$ cat src/rtl/regfile_dump_reader_pkg.sv
// rtl/regfile_dump_reader_pkg.sv - shared constants, state encoding and index helper for the dump reader
package regfile_dump_reader_pkg;

  localparam int DATA_W   = 16;
  localparam int ADDR_W   = 4;
  localparam int NUM_REGS = 16;

  typedef enum logic [1:0] {
    ST_IDLE = 2'd0,
    ST_READ = 2'd1,
    ST_SEND = 2'd2,
    ST_DONE = 2'd3
  } dump_state_t;

  // Step to the next register index, wrapping at NUM_REGS so a range such as
  // 14..1 walks 14, 15, 0, 1.
  function automatic logic [ADDR_W-1:0] next_index(input logic [ADDR_W-1:0] cur);
    if (cur == ADDR_W'(NUM_REGS - 1)) begin
      return '0;
    end
    return cur + ADDR_W'(1);
  endfunction

endpackage

$ cat src/rtl/regfile_dump_reader_if.sv
// rtl/regfile_dump_reader_if.sv - {index, data} word stream from the dump reader to the debug consumer
interface regfile_dump_reader_if;
  import regfile_dump_reader_pkg::*;

  logic              out_valid;
  logic              out_ready;
  logic [ADDR_W-1:0] out_index;
  logic [DATA_W-1:0] out_data;

  modport master (
    output out_valid,
    output out_index,
    output out_data,
    input  out_ready
  );

  modport slave (
    input  out_valid,
    input  out_index,
    input  out_data,
    output out_ready
  );

endinterface

$ cat src/rtl/regfile_dump_reader.sv
// rtl/regfile_dump_reader.sv - walks a register index range, streams each value, finishes with an XOR checksum
module regfile_dump_reader
  import regfile_dump_reader_pkg::*;
(
  input  logic                  clk,
  input  logic                  reset,
  input  logic                  start,
  input  logic [ADDR_W-1:0]     first_reg,
  input  logic [ADDR_W-1:0]     last_reg,
  output logic [ADDR_W-1:0]     rd_addr,
  input  logic [DATA_W-1:0]     rd_data,
  regfile_dump_reader_if.master dump_stream,
  output logic                  busy,
  output logic                  done,
  output logic [DATA_W-1:0]     checksum
);

  dump_state_t       r_state;
  dump_state_t       w_next;
  logic [ADDR_W-1:0] r_cur;
  logic [ADDR_W-1:0] r_end;
  logic [ADDR_W-1:0] r_out_index;
  logic [DATA_W-1:0] r_out_data;
  logic [DATA_W-1:0] r_checksum;
  logic              w_handshake;
  logic              w_last;

  assign w_handshake = (r_state == ST_SEND) && dump_stream.out_ready;
  assign w_last      = (r_cur == r_end);

  // Next-state decode: one READ/SEND pair per word, single DONE cycle at the end.
  always_comb begin
    w_next = r_state;
    case (r_state)
      ST_IDLE: if (start) w_next = ST_READ;
      ST_READ: w_next = ST_SEND;
      ST_SEND: if (w_handshake) w_next = w_last ? ST_DONE : ST_READ;
      ST_DONE: w_next = ST_IDLE;
      default: w_next = ST_IDLE;
    endcase
  end

  // State register; reset aborts any dump in progress without a done pulse.
  always_ff @(posedge clk) begin
    if (reset) begin
      r_state <= ST_IDLE;
    end else begin
      r_state <= w_next;
    end
  end

  // Range bookkeeping, per-word snapshot and running checksum.
  always_ff @(posedge clk) begin
    if (reset) begin
      r_cur       <= '0;
      r_end       <= '0;
      r_out_index <= '0;
      r_out_data  <= '0;
      r_checksum  <= '0;
    end else begin
      case (r_state)
        ST_IDLE: begin
          if (start) begin
            r_cur      <= first_reg;
            r_end      <= last_reg;
            r_checksum <= '0;
          end
        end
        ST_READ: begin
          // Snapshot taken here; a write landing on this same edge is not seen.
          r_out_data  <= rd_data;
          r_out_index <= r_cur;
        end
        ST_SEND: begin
          if (w_handshake) begin
            r_checksum <= r_checksum ^ r_out_data;
            if (!w_last) begin
              r_cur <= next_index(r_cur);
            end
          end
        end
        default: begin
        end
      endcase
    end
  end

  assign rd_addr               = (r_state == ST_IDLE) ? '0 : r_cur;
  assign dump_stream.out_valid = (r_state == ST_SEND);
  assign dump_stream.out_index = r_out_index;
  assign dump_stream.out_data  = r_out_data;
  assign busy                  = (r_state == ST_READ) || (r_state == ST_SEND);
  assign done                  = (r_state == ST_DONE);
  assign checksum              = r_checksum;

endmodule

$ cat src/flat_wrapper.sv
// flat-port wrapper written by rule: the top's interface ports become plain ports
module regfile_dump_reader_flat import regfile_dump_reader_pkg::*;
  (clk, reset, start, first_reg, last_reg, rd_addr, rd_data, busy, done, checksum, dump_stream_out_valid, dump_stream_out_index, dump_stream_out_data, dump_stream_out_ready);
  regfile_dump_reader_if dump_stream_i ();
  input  logic clk;
  input  logic reset;
  input  logic start;
  input  logic [ADDR_W-1:0] first_reg;
  input  logic [ADDR_W-1:0] last_reg;
  output logic [ADDR_W-1:0] rd_addr;
  input  logic [DATA_W-1:0] rd_data;
  output logic busy;
  output logic done;
  output logic [DATA_W-1:0] checksum;
  output wire logic [$bits(dump_stream_i.out_valid)-1:0] dump_stream_out_valid;
  output wire logic [$bits(dump_stream_i.out_index)-1:0] dump_stream_out_index;
  output wire logic [$bits(dump_stream_i.out_data)-1:0] dump_stream_out_data;
  input wire logic [$bits(dump_stream_i.out_ready)-1:0] dump_stream_out_ready;
  assign dump_stream_out_valid = dump_stream_i.out_valid;
  assign dump_stream_out_index = dump_stream_i.out_index;
  assign dump_stream_out_data = dump_stream_i.out_data;
  assign dump_stream_i.out_ready = dump_stream_out_ready;
  regfile_dump_reader u_core (.clk(clk), .reset(reset), .start(start), .first_reg(first_reg), .last_reg(last_reg), .rd_addr(rd_addr), .rd_data(rd_data), .dump_stream(dump_stream_i), .busy(busy), .done(done), .checksum(checksum));
endmodule
$ cat config.mk
export PLATFORM = ihp-sg13g2
export DESIGN_NAME = regfile_dump_reader_flat
export DESIGN_NICKNAME = d
export VERILOG_FILES = /design/src/rtl/regfile_dump_reader_pkg.sv /design/src/rtl/regfile_dump_reader_if.sv /design/src/rtl/regfile_dump_reader.sv /design/src/flat_wrapper.sv
export SDC_FILE = /design/constraint.sdc
export NUM_CORES = 1
export LEC_CHECK = 0
export BUFFER_PORTS_ARGS = -buffer_cell sg13g2_buf_2
export CAP_MARGIN = 10
export CORE_AREA = 18 18 104 140
export DETAILED_ROUTE_END_ITERATION = 10
export DIE_AREA = 0 0 122 158
export GPL_TIMING_DRIVEN = 0
export PLACE_DENSITY = 0.62
export SLEW_MARGIN = 40
export SYNTH_ARGS = -nofsm -noshare
export SYNTH_HDL_FRONTEND = slang
export SYNTH_SLANG_ARGS = --single-unit
$ cat constraint.sdc
create_clock -name clk -period 2.25 [get_ports clk]
set_input_delay 0.1125 -clock clk [delete_from_list [all_inputs] [get_ports clk]]
set_output_delay 0.1125 -clock clk [all_outputs]
set_load 0.1 [all_outputs]
[After elaboration in Yosys (flattened, before gate mapping)]
Cells that the tools add are included.
Cells by class
  add/subtract/negate cells: 1
  eq/ne operators: 8
  muxes and demuxes: 19
  bitwise gates (word level): 1
  reduce and logical (&&, ||, !) cells: 8
Operators by type and width (count)
  16-bit two-way mux: 2
  16-bit case mux with 2 select lines: 1
  4-bit two-way mux: 6
  16-bit XOR: 1
  2-bit case mux with 4 select lines: 1
  4-bit case mux with 2 select lines: 1
  2-bit two-way mux: 3
  1-bit two-way mux: 5
  4-bit by 1-bit adder with 4-bit output, second input constant: 1
  2-bit equality test, second input constant: 2
  4-bit equality test: 1
  4-bit equality test, second input constant: 1
  2-bit inequality test, second input constant: 2
  2-bit AND reduction: 2
  4-bit AND reduction: 1
  3-bit AND reduction: 1
  2-bit by 1-bit equality test with 1-bit output, second input constant: 1
  2-bit logical NOT: 1
  2-bit by 1-bit inequality test with 1-bit output, second input constant: 1
  2-bit nonzero test: 1
  1-bit logical AND: 1
  1-bit logical OR: 1
Storage, ports and cells
  register bits after elaboration: 46
  input bits: 28
  output and inout bits: 43
  logic and storage cells: 43

[Logic depth before layout (Yosys ltp)]
Gate-level depths: netlist (run 1).
  depth after elaboration: 10
  mapped depth: 6
  gate-level depth less buffers: 5

[Worst setup path before layout (run 1)]
No wires, ideal clock.
  kind: register to register
  start point: reg u_core.r_state[0]
  end point: reg u_core.r_cur[1]
  library setup time: 0.127 ns
  arrival time: 1.042 ns
  required time: 2.123 ns
  setup slack: 1.081 ns
  stages on the path, launching flop included: 7
  period minus slack after synthesis: 1.169 ns
  cells stage by stage: dfrbpq_1 nand2b_1 buf_4 inv_1 nand4_1 nand2b_1 a21oi_1
On the way
  cells in the longest elaborated chain, start to end: 4
  elaborated cells on any way between the ends: 9
  classes of those cells: eq/ne (4); mux (1); reduce/logical (4)
RTL lines
  start, declared: line regfile_dump_reader.sv:18  | dump_state_t r_state;
  start signal, assigned: line regfile_dump_reader.sv:48  | r_state <= w_next;
  2-bit equality test (*)
  net dump_stream_out_valid: line flat_wrapper.sv:15  | output wire logic [$bits(dump_stream_i.out_valid)-1:0] dump_stream_out_valid;
  1-bit logical AND: line regfile_dump_reader.sv:28  | assign w_handshake = (r_state == ST_SEND) && dump_stream.out_ready;
  2-bit by 1-bit inequality test with 1-bit output (no source line)
  4-bit AND reduction (no source line)
  end signal, assigned: line regfile_dump_reader.sv:64  | r_cur <= first_reg;
  end signal, assigned: line regfile_dump_reader.sv:78  | r_cur <= next_index(r_cur);
  end, declared: line regfile_dump_reader.sv:20  | logic [ADDR_W-1:0] r_cur;
Mark *: on every way through the listed nets, which the timed path passes. The rest lies on a longest branch.
A chain may end at the register's enable or synchronous reset.

[Worst setup path after layout (run 1)]
  start point: reg u_core.r_state[0]
  end point: out dump_stream_out_valid
On the way
  cells in the longest elaborated chain, start to end: 1
RTL lines
  2-bit equality test: line regfile_dump_reader.sv:89  | assign dump_stream.out_valid = (r_state == ST_SEND);
  end, declared: line flat_wrapper.sv:15
No other way between the ends.

==> flow_summary.ini, run 1 <==
[floorplan]
die_area_sq_um = 19300
well_tap_count = 0
die_w_um = 122
io_pins = 71
die_h_um = 158
start_util_pct = 38.4
placementRows = 32
coreArea_sq_um = 10300

[setup_path]
crit_path_start_kind = register
crit_required_ps = 2140
cp_max_fo = 8
r2r-start = u_core.r_state[1]$_SDFFE_PP0P_
r2r_slack_ps = 1020
reg2regPathDepth = 7
cp-end-kind = output pin
cp.arrival_ps = 1140
crit_type = register to output pin
r2r-end = u_core.checksum[11]$_SDFFE_PP0P_

[placement]
dpl.cell_count = 360
dp_hpwl_um = 6720
portBuffers = 70
gp_congestion = 0.497

[cts]
clk_latency_ps = 230
cts_buffers = 9
clock_sinks = 46
cts_setup_buffers = 0
clock_path_buffers = 2
cts_hold_buf = 0
cts_tree = built
path_clk_slew_ps = 50
post_cts_resized = 0
cts_root_buffer = buf_4
htreeDepth = 3

[synthesis]
synth_warnings = 1
synth_seq_cells = 46
synth_cells = 234
ys_types = 28
ys_seq_area_share_pct = 56.8
syn_area_per_cell_sq_um = 17.0
syn-cell-area_sq_um = 3970

[power]
irDropWorstVdd_v = 0.00753
swShare_pct = 22.1
pwr-share-seq_pct = 65.9
internal_power_uw = 1380
power_switching_uw = 393
power_frac_comb_pct = 15.7
power.clock.fraction_pct = 18.3
p_per_area_nw_per_um2 = 344
p_leak_uw = 0.334

[drt]
viasPerCell = 4.83
wire_per_inst_um = 22.3
first_pass_iters = 4
wl_um = 8270
ant_nets = 0
initialDrtViolationCount = 100
drc = 0
vias = 1793

[global_route]
grt_pass1_wl_um = 12700
grt_pass1_vias = 1897
overflow = 0
grt_max_degree = 9
grtUsageTotal_pct = 6.23
antenna_found_initial = 0

[run]
maxCapViolations = 0

[min_path]
hold_depth = 3
whs_endpoint = u_core.r_end[3]$_SDFFE_PP0P_
hp-class = input pin to register
worstHoldStart = last_reg[3]

[timing]
max_slew_margin_pct = 90.9
fin_tns_setup_ps = 0
drv_fanout = 0
tightest_slew_ps = 228
fmax_ghz = 0.797
rsz0062_at_grt = false
slew_viol_final = 0
skew_ps = 4.43
final-hold-violation-count = 0
period_share_pct = 55.8
setup_viol = 0
period_needed_ps = 1260

[finish]
area_growth_pct = 29.8
final_cells = 371
fill_cells = 664
drive_gt1_share_pct = 24.0
nets = 399
insertedDiodeCount = 0

[outcome]
status = finished, final reports clean
## cell type report
type / count / area, sq um / area share, %
flip-flops and latches: 46 / 2250 / 43.7
clock inverters: 2 / 10.9 / 0.211
clock buffers: 9 / 131 / 2.54
multi-input cells: 171 / 1550 / 30.1
repair buffers: 81 / 715 / 13.9
inverters: 3 / 16.3 / 0.317
tie cells: 46 / 334 / 6.48
plain buffers: 13 / 143 / 2.78
## metal layers
layer	vias up	global-route usage, %	routed length [um]
Metal1	1019	-	-
Metal2	749	17.6	5060
Metal3	25	8.32	3080
Metal4	0	0	128
Metal5	-	0	0
## power groups by stage
stage / Sequential [uW] / Combinational (uW) / Clock, uW
finish: 1170 / 279 / 326
global route: 1170 / 302 / 376
CTS: 1170 / 281 / 340
detailed placement: 1190 / 280 / 0
global placement: 1180 / 271 / 0
floorplan: 1260 / 130 / 0
## flip-flops by register name, summed over array words and instances, names as in the netlist
signal	count
u_core.checksum	16
u_core.dump_stream.out_data	16
u_core.dump_stream.out_index	4
u_core.r_cur	4
u_core.r_end	4
u_core.r_state	2
## worst max path at each step
stage	from	endpoint	slack, ps
after global routing	u_core.r_state[1]$_SDFFE_PP0P_	u_core.checksum[5]$_SDFFE_PP0P_	880
after CTS	u_core.r_state[1]$_SDFFE_PP0P_	u_core.checksum[5]$_SDFFE_PP0P_	990
final	u_core.r_state[0]$_SDFFE_PP0P_	dump_stream_out_valid	990
after detailed placement	u_core.r_state[1]$_SDFFE_PP0P_	u_core.checksum[7]$_SDFFE_PP0P_	1010
after global placement	u_core.r_cur[0]$_SDFFE_PP0P_	u_core.r_cur[0]$_SDFFE_PP0P_	1170
after floorplan	u_core.r_state[0]$_SDFFE_PP0P_	u_core.r_cur[1]$_SDFFE_PP0P_	1080
## critical path, stage by stage, from the launching register on
cell,delay [ps]
dfrbpq_1,250
nand2b_1,100
buf_4,100
buf_1,150
inv_1,100
buf_2,210
## kinds of logic (layout without fill, tap and decap cells)
logic type,count (synthesis),count (layout),share of synthesized area (%)
AND/OR/NAND/NOR,113,113,22.4
flip-flops,46,46,56.8
other,1,46,0.183
XOR/XNOR,20,20,7.31
buffers and inverters,16,108,4.02
AO/OA/AOI/OAI,38,38,9.32
## cells in the mapped netlist (all sizes together)
cell	n	share of area, %
a221oi	1	0.37
nand2b	8	2.0
nand3	1	0.23
dfrbpq	46	57
a22oi	3	0.82
a21o	1	0.32
buf	13	3.6
nand2	68	12
xnor2	4	1.5
nor2	21	3.9
or2	1	0.23
a21oi	30	7.1
inv	3	0.41
tiehi	1	0.18
nand4	3	0.82
nor2b	4	0.91
nand3b	1	0.32
and4	1	0.41
and2	3	0.69
nor3	2	0.46
o21ai	3	0.69
xor2	16	5.9
## through the flow
stage / hold slack [ps] / total power (uW) / cell area [sq um] / utilization (%) / setup WS, ps
final: 46.5 / 1780 / 5150 / 49.9 / 995
after global routing: 20.5 / 1850 / 5150 / 49.9 / 885
after CTS: 36.1 / 1790 / 5150 / 49.9 / 991
after detailed placement: 285 / 1470 / 5010 / 48.5 / 1010
after global placement: 284 / 1460 / 4930 / 47.7 / 1170
after floorplan: 218 / 1390 / 4300 / - / 1080
## cell usage in the layout (no fill, tap or decap), types with 2 or more instances in the layout
cell type  instances
buf_2             71
nand2_1           68
dfrbpq_1          46
tiehi             46
a21oi_1           28
nor2_1            20
buf_1             19
xor2_1            16
buf_4             11
nand2b_1           7
inv_1              5
nor2b_1            4
xnor2_1            4
and2_1             3
o21ai_1            3
a22oi_1            3
nand4_1            3
a21oi_2            2
buf_8              2
nor3_1             2
No activity file was read; power rests on OpenSTA's default activity.
==> inputs of run 2 (changes only) <==
--- a/config.mk
+++ b/config.mk
@@ -11,7 +11,7 @@
 export DETAILED_ROUTE_END_ITERATION = 10
 export DIE_AREA = 0 0 122 158
 export GPL_TIMING_DRIVEN = 0
-export PLACE_DENSITY = 0.62
+export PLACE_DENSITY = 0.64
 export SLEW_MARGIN = 40
 export SYNTH_ARGS = -nofsm -noshare
 export SYNTH_HDL_FRONTEND = slang
==> constraint.sdc (replaced) <==
create_clock -name clk -period 1 [get_ports clk]
set_input_delay 0.05 -clock clk [delete_from_list [all_inputs] [get_ports clk]]
set_output_delay 0.05 -clock clk [all_outputs]
set_load 0.1 [all_outputs]
==> flow_summary.ini, run 2 (synthesis gave the netlist of run 1 again) <==
[outcome]
status = finished, violations left
violations = setup timing

[timing]
fmax_ghz = 0.984
tightest_slew_ps = 226
period_needed_ps = 1020
skew_ps = 5.78
hold_slack_ps = 60.5
slew_viol_final = 0
final-hold-violation-count = 0
period_share_pct = 102
max_slew_margin_pct = 91.0
drv_fanout = 0
setup_viol = 2
setup_slack_ps = -16.5
rsz0062_at_grt = true

[cts]
path_clk_slew_ps = 50
cts_tree = built
cts_buffers = 9
clock_sinks = 46
cts_root_buffer = buf_4
htreeDepth = 3
clk_latency_ps = 230
clock_path_buffers = 2

[global_route]
grt_pass1_wl_um = 13400
grtUsageTotal_pct = 6.45
antenna_found_initial = 0
grt_pass1_vias = 2057
overflow = 0
grt_max_degree = 9

[setup_path]
reg2regPathDepth = 6
cp_top_family = buffers and inverters
path_cells = xnor2_1 > nand4_1 > buf_4 > o21ai_1 > buf_1 > a22oi_1
worstSetupStartpoint = u_core.r_cur[2]$_SDFFE_PP0P_
critPathSlowestCell = dfrbpq_2
r2r-start = u_core.r_cur[2]$_SDFFE_PP0P_
crit_cells = 6
cp.arrival_ps = 1130
worst-path-buf-inv = 2
crit_required_ps = 1110
crit_end = u_core.r_cur[3]$_SDFFE_PP0P_
crit_type = register to register
r2r_slack_ps = -20
cp_max_fo = 8
r2r-end = u_core.r_cur[3]$_SDFFE_PP0P_
max_stage_delay_ps = 230
crit_path_start_kind = register
cp-end-kind = register

[finish]
final_core_util_pct = 57.2
most-common-layout-cells = buf_2 (74), nand2_1 (51), tiehi (46), dfrbpq_1 (40), a21oi_1 (27)
nets = 440
area_growth_pct = 48.9
final_common_cell = buf_2
drive_gt1_share_pct = 31.1
insertedDiodeCount = 0

[run]
maxCapViolations = 0

[floorplan]
placementRows = 32
die_h_um = 158
well_tap_count = 0
die_w_um = 122
die_area_sq_um = 19300
start_util_pct = 38.4
coreArea_sq_um = 10300
io_pins = 71

[drt]
wl_metal2_um = 5420
metal4_length_um = 165
ant_nets = 0
wl_um = 9000
initialDrtViolationCount = 102
wire_per_inst_um = 21.9
viasPerCell = 4.88
drc = 0
metal3_length_um = 3420
vias = 2011
first_pass_iters = 4

[placement]
gp_congestion = 0.525
dp_hpwl_um = 6730
portBuffers = 70

[power]
irDropWorstVdd_v = 0.0110
p_leak_uw = 0.311
p_per_area_nw_per_um2 = 711

[min_path]
hp-class = input pin to register
run 2: final cells by class:
| type | count | area (sq um) |
|---|---|---|
| tie | 46 | 334 |
| timing repair buffer | 123 | 1400 |
| clock buffer | 9 | 131 |
| sequential | 46 | 2260 |
| clock inverter | 2 | 10.9 |
| fill | 587 | 4420 |
| multi-input combinational | 171 | 1620 |
| buffer | 12 | 138 |
| inverter | 3 | 18.1 |
run 2: report_power, final:
part	total [uW]	internal [uW]	switching, uW
sequential	2640	2590	48.5
clock	735	337	398
combinational	831	338	493
total	4210	3270	940
run 2: what timing repair did:
action                                 4_1_cts  5_1_grt
pin swaps                                    9       16
setup buffers                                8       15
gates resized for setup                     27       28
hold buffers                                20        0
endpoints found under the hold margin       20        0
setup endpoints to repair                   39       42
run 2: routing by layer:
layer	vias up	part of all wire (%)	GRT usage (%)
Metal3	40	38	9.08
Metal1	1101	-	-
Metal2	870	60	17.7
Metal5	-	0	0
Metal4	0	1.8	0
run 2: per-stage QoR:
stage / instance area, sq um / total power (uW) / setup TNS [ps] / worst slack, ps / std cells
6_report: 5910 / 4210 / -25.9 / -16.5 / 412
3_5_place_dp: 5020 / 3300 / -4510 / -255 / 360
4_1_cts: 5660 / 4150 / -2.68 / -1.79 / 399
2_1_floorplan: 4300 / 3120 / 0 / 11.1 / 279
3_3_place_gp: 4940 / 3280 / -674 / -79.3 / 349
5_1_grt: 5910 / 4370 / -861 / -96.7 / 412
run 2: worst min-delay path by stage:
| stage | startpoint | to | cells past startpoint |
|---|---|---|---|
| 2_1_floorplan | rd_data[0] | u_core.dump_stream.out_data[0]$_SDFFE_PP0P_ | 2 |
| 3_3_place_gp | rd_data[5] | u_core.dump_stream.out_data[5]$_SDFFE_PP0P_ | 3 |
| 3_5_place_dp | rd_data[6] | u_core.dump_stream.out_data[6]$_SDFFE_PP0P_ | 3 |
| 4_1_cts | first_reg[1] | u_core.r_cur[1]$_SDFFE_PP0P_ | 3 |
| 5_1_grt | reset | u_core.r_cur[3]$_SDFFE_PP0P_ | 3 |
| 6_report | first_reg[1] | u_core.r_cur[1]$_SDFFE_PP0P_ | 3 |
run 2: worst min-delay path, cell delays in order:
cell      delay, ps
buf_2            50
a221oi_1         60
a21oi_1          60
==> inputs of run 3 (changes only) <==
--- a/config.mk
+++ b/config.mk
@@ -5,13 +5,15 @@
 export SDC_FILE = /design/constraint.sdc
 export NUM_CORES = 1
 export LEC_CHECK = 0
+export ABC_AREA = 1
 export BUFFER_PORTS_ARGS = -buffer_cell sg13g2_buf_2
 export CAP_MARGIN = 10
-export CORE_AREA = 18 18 104 140
+export CORE_AREA = 18 18 106 143
 export DETAILED_ROUTE_END_ITERATION = 10
-export DIE_AREA = 0 0 122 158
+export DIE_AREA = 0 0 124 161
 export GPL_TIMING_DRIVEN = 0
-export PLACE_DENSITY = 0.64
+export PLACE_DENSITY = 0.63
+export SKIP_LAST_GASP = 1
 export SLEW_MARGIN = 40
 export SYNTH_ARGS = -nofsm -noshare
 export SYNTH_HDL_FRONTEND = slang
==> flow_summary.ini, run 3 <==
[outcome]
status = finished, violations left
violations = hold timing, setup timing

[drt]
vias = 2068
wl_um = 9570
ant_nets = 0
wire_per_inst_um = 22.9
drc = 0
viasPerCell = 4.95
initialDrtViolationCount = 124
first_pass_iters = 4

[setup_path]
cp-end-kind = register
cp.arrival_ps = 1200
cp_max_fo = 8
path_cells = nor2_2 > nand2_2 > buf_8 > and2_1 > buf_8 > inv_16 > buf_16 > buf_16 > and3_1 > nor3_2
max_stage_delay_ps = 210
crit_required_ps = 1120
critPathSlowestCell = dfrbpq_2
crit_path_start_kind = register
r2r_slack_ps = -80
crit_type = register to register
worst-path-buf-inv = 5
cp_top_family = simple AND/OR/NAND/NOR gates

[timing]
period_needed_ps = 1080
skew_ps = 4.50
drv_fanout = 0
tightest_slew_ps = 224
setup_viol = 22
rsz0062_at_grt = true
fmax_ghz = 0.923
max_slew_margin_pct = 91.1
setup_slack_ps = -83.4
hold_slack_ps = -23.0
final-hold-violation-count = 3
period_share_pct = 108
slew_viol_final = 0

[cts]
cts_root_buffer = buf_4
cts_buffers = 9
path_clk_slew_ps = 50
cts_tree = built
htreeDepth = 3
clk_latency_ps = 230
clock_path_buffers = 2
clock_sinks = 46

[finish]
final_cells = 418
final_common_cell = buf_2
drive_gt1_share_pct = 33.5
nets = 446
multiInputGateArea_sq_um = 1580
final-seq-area_sq_um = 2260
insertedDiodeCount = 0
area_growth_pct = 49.3
most-common-layout-cells = buf_2 (67), tiehi (46), dfrbpq_1 (44), a21oi_1 (36), inv_1 (34)
fill_cells = 602

[power]
p_leak_uw = 0.314
irDropWorstVdd_v = 0.00815
p_per_area_nw_per_um2 = 765

[global_route]
grt_pass1_vias = 2179
antenna_found_initial = 0
overflow = 0
grt_max_degree = 9
grt_pass1_wl_um = 14600
grtUsageTotal_pct = 6.79

[floorplan]
die_h_um = 161
die_w_um = 124
start_util_pct = 39.3
io_pins = 71
coreArea_sq_um = 10600
placementRows = 32
die_area_sq_um = 20000
well_tap_count = 0

[synthesis]
synth_ff_type = dfrbpq_1
syn-cell-area_sq_um = 4150
syn_area_per_cell_sq_um = 17.1
synth_seq_cells = 46
ys_types = 23
synth_commonest_cells = dfrbpq_1 (46), a21oi_1 (39), inv_1 (33)
yosysTopAreaCell = dfrbpq_1
synth_warnings = 1
synth_most_common_cell = dfrbpq_1
synth_top_area_share_pct = 54.3
ys_seq_area_share_pct = 54.3
synth.area.top_cells = dfrbpq_1 (54%), a21oi_1 (8.5%), o21ai_1 (6.6%)
synth_cells = 243

[placement]
portBuffers = 70
dp_slack_ps = -515
dpl.cell_count = 370
dp_hpwl_um = 7210
gp_congestion = 0.491

[min_path]
hp-class = input pin to register

[run]
maxCapViolations = 0
[run 3: changes by cell type after synthesis, moves of 3 or more]
cell,before,now
nor2b_1,4,12
a21oi_2,2,8
o21ai_1,3,30
a22oi_1,3,0
nor2_1,20,9
nand2b_1,7,1
nand4_1,3,0
xor2_1,16,3
nand2_1,68,17
a21oi_1,28,39
and3_1,0,11
inv_1,3,33
nor3_2,0,11
[run 3: metal layers]
metal / vias up / wire (um) / track usage [%]
Metal3: 23 / 3740 / 9.25
Metal4: 0 / 101 / 0
Metal1: 1140 / - / -
Metal2: 905 / 5720 / 19.2
Metal5: - / 0 / 0
[run 3: cells by family (layout without fill, tap and decap cells)]
kind of cell	after synthesis	after routing	synth area share, %
compound gates	77	77	17.9
xor+xnor	6	6	2.10
buf+inv	45	175	8.82
flops	46	46	54.3
other cells	1	46	0.175
simple gates	68	68	16.8
[run 3: path summary, 6_finish.rpt]
check | startpoint | to | cells past startpoint
setup / recovery | u_core.r_state[1]$_SDFFE_PP0P_ | u_core.checksum[4]$_SDFFE_PP0P_ | 10
hold / removal | reset | u_core.r_cur[1]$_SDFFE_PP0P_ | 2
setup reg to reg | u_core.r_state[1]$_SDFFE_PP0P_ | u_core.checksum[4]$_SDFFE_PP0P_ | 10
hold reg to reg | u_core.checksum[6]$_SDFFE_PP0P_ | u_core.checksum[6]$_SDFFE_PP0P_ | 1
[run 3: layout make-up]
| cell class | count | area share [%] |
|---|---|---|
| Multi-Input combinational cell | 151 | 25.5 |
| Tie cell | 46 | 5.38 |
| Timing Repair Buffer | 119 | 23.6 |
| Inverter | 34 | 3.48 |
| Buffer | 11 | 3.36 |
| Clock buffer | 9 | 2.11 |
| Sequential cell | 46 | 36.4 |
| Clock inverter | 2 | 0.176 |
[run 3: metrics by stage]
stage	total power [uW]	hold slack, ps	cell area (sq um)	util [%]	TNS [ps]
floorplan	3500	103	4490	-	0
global placement	3730	212	5120	48.5	-3320
detailed placement	3760	217	5210	49.3	-9570
CTS	4690	-27.9	5960	56.4	-1160
global route	4930	-41.1	6200	58.7	-2500
finish	4740	-23.0	6200	58.7	-1180
[run 3: worst register-to-register path: stages, from the launching register on]
cell and delay, ps:
dfrbpq_2 210, nor2_2 90, nand2_2 80, buf_8 90, and2_1 80, buf_8 90
inv_16 40, buf_16 70, buf_16 70, and3_1 120, nor3_2 40
[run 3: what timing repair did]
item,4_1_cts,5_1_grt
hold buffers,16,1
pin swaps,12,11
resized for setup,39,24
setup endpoints to repair,40,43
setup buffers,17,5
hold endpoints to repair,19,4
[run 3: report_power, final]
| part | internal, uW | total [uW] | switching, uW |
|---|---|---|---|
| Clock | 337 | 742 | 405 |
| Combinational | 483 | 1250 | 770 |
| Sequential | 2670 | 2750 | 83.0 |
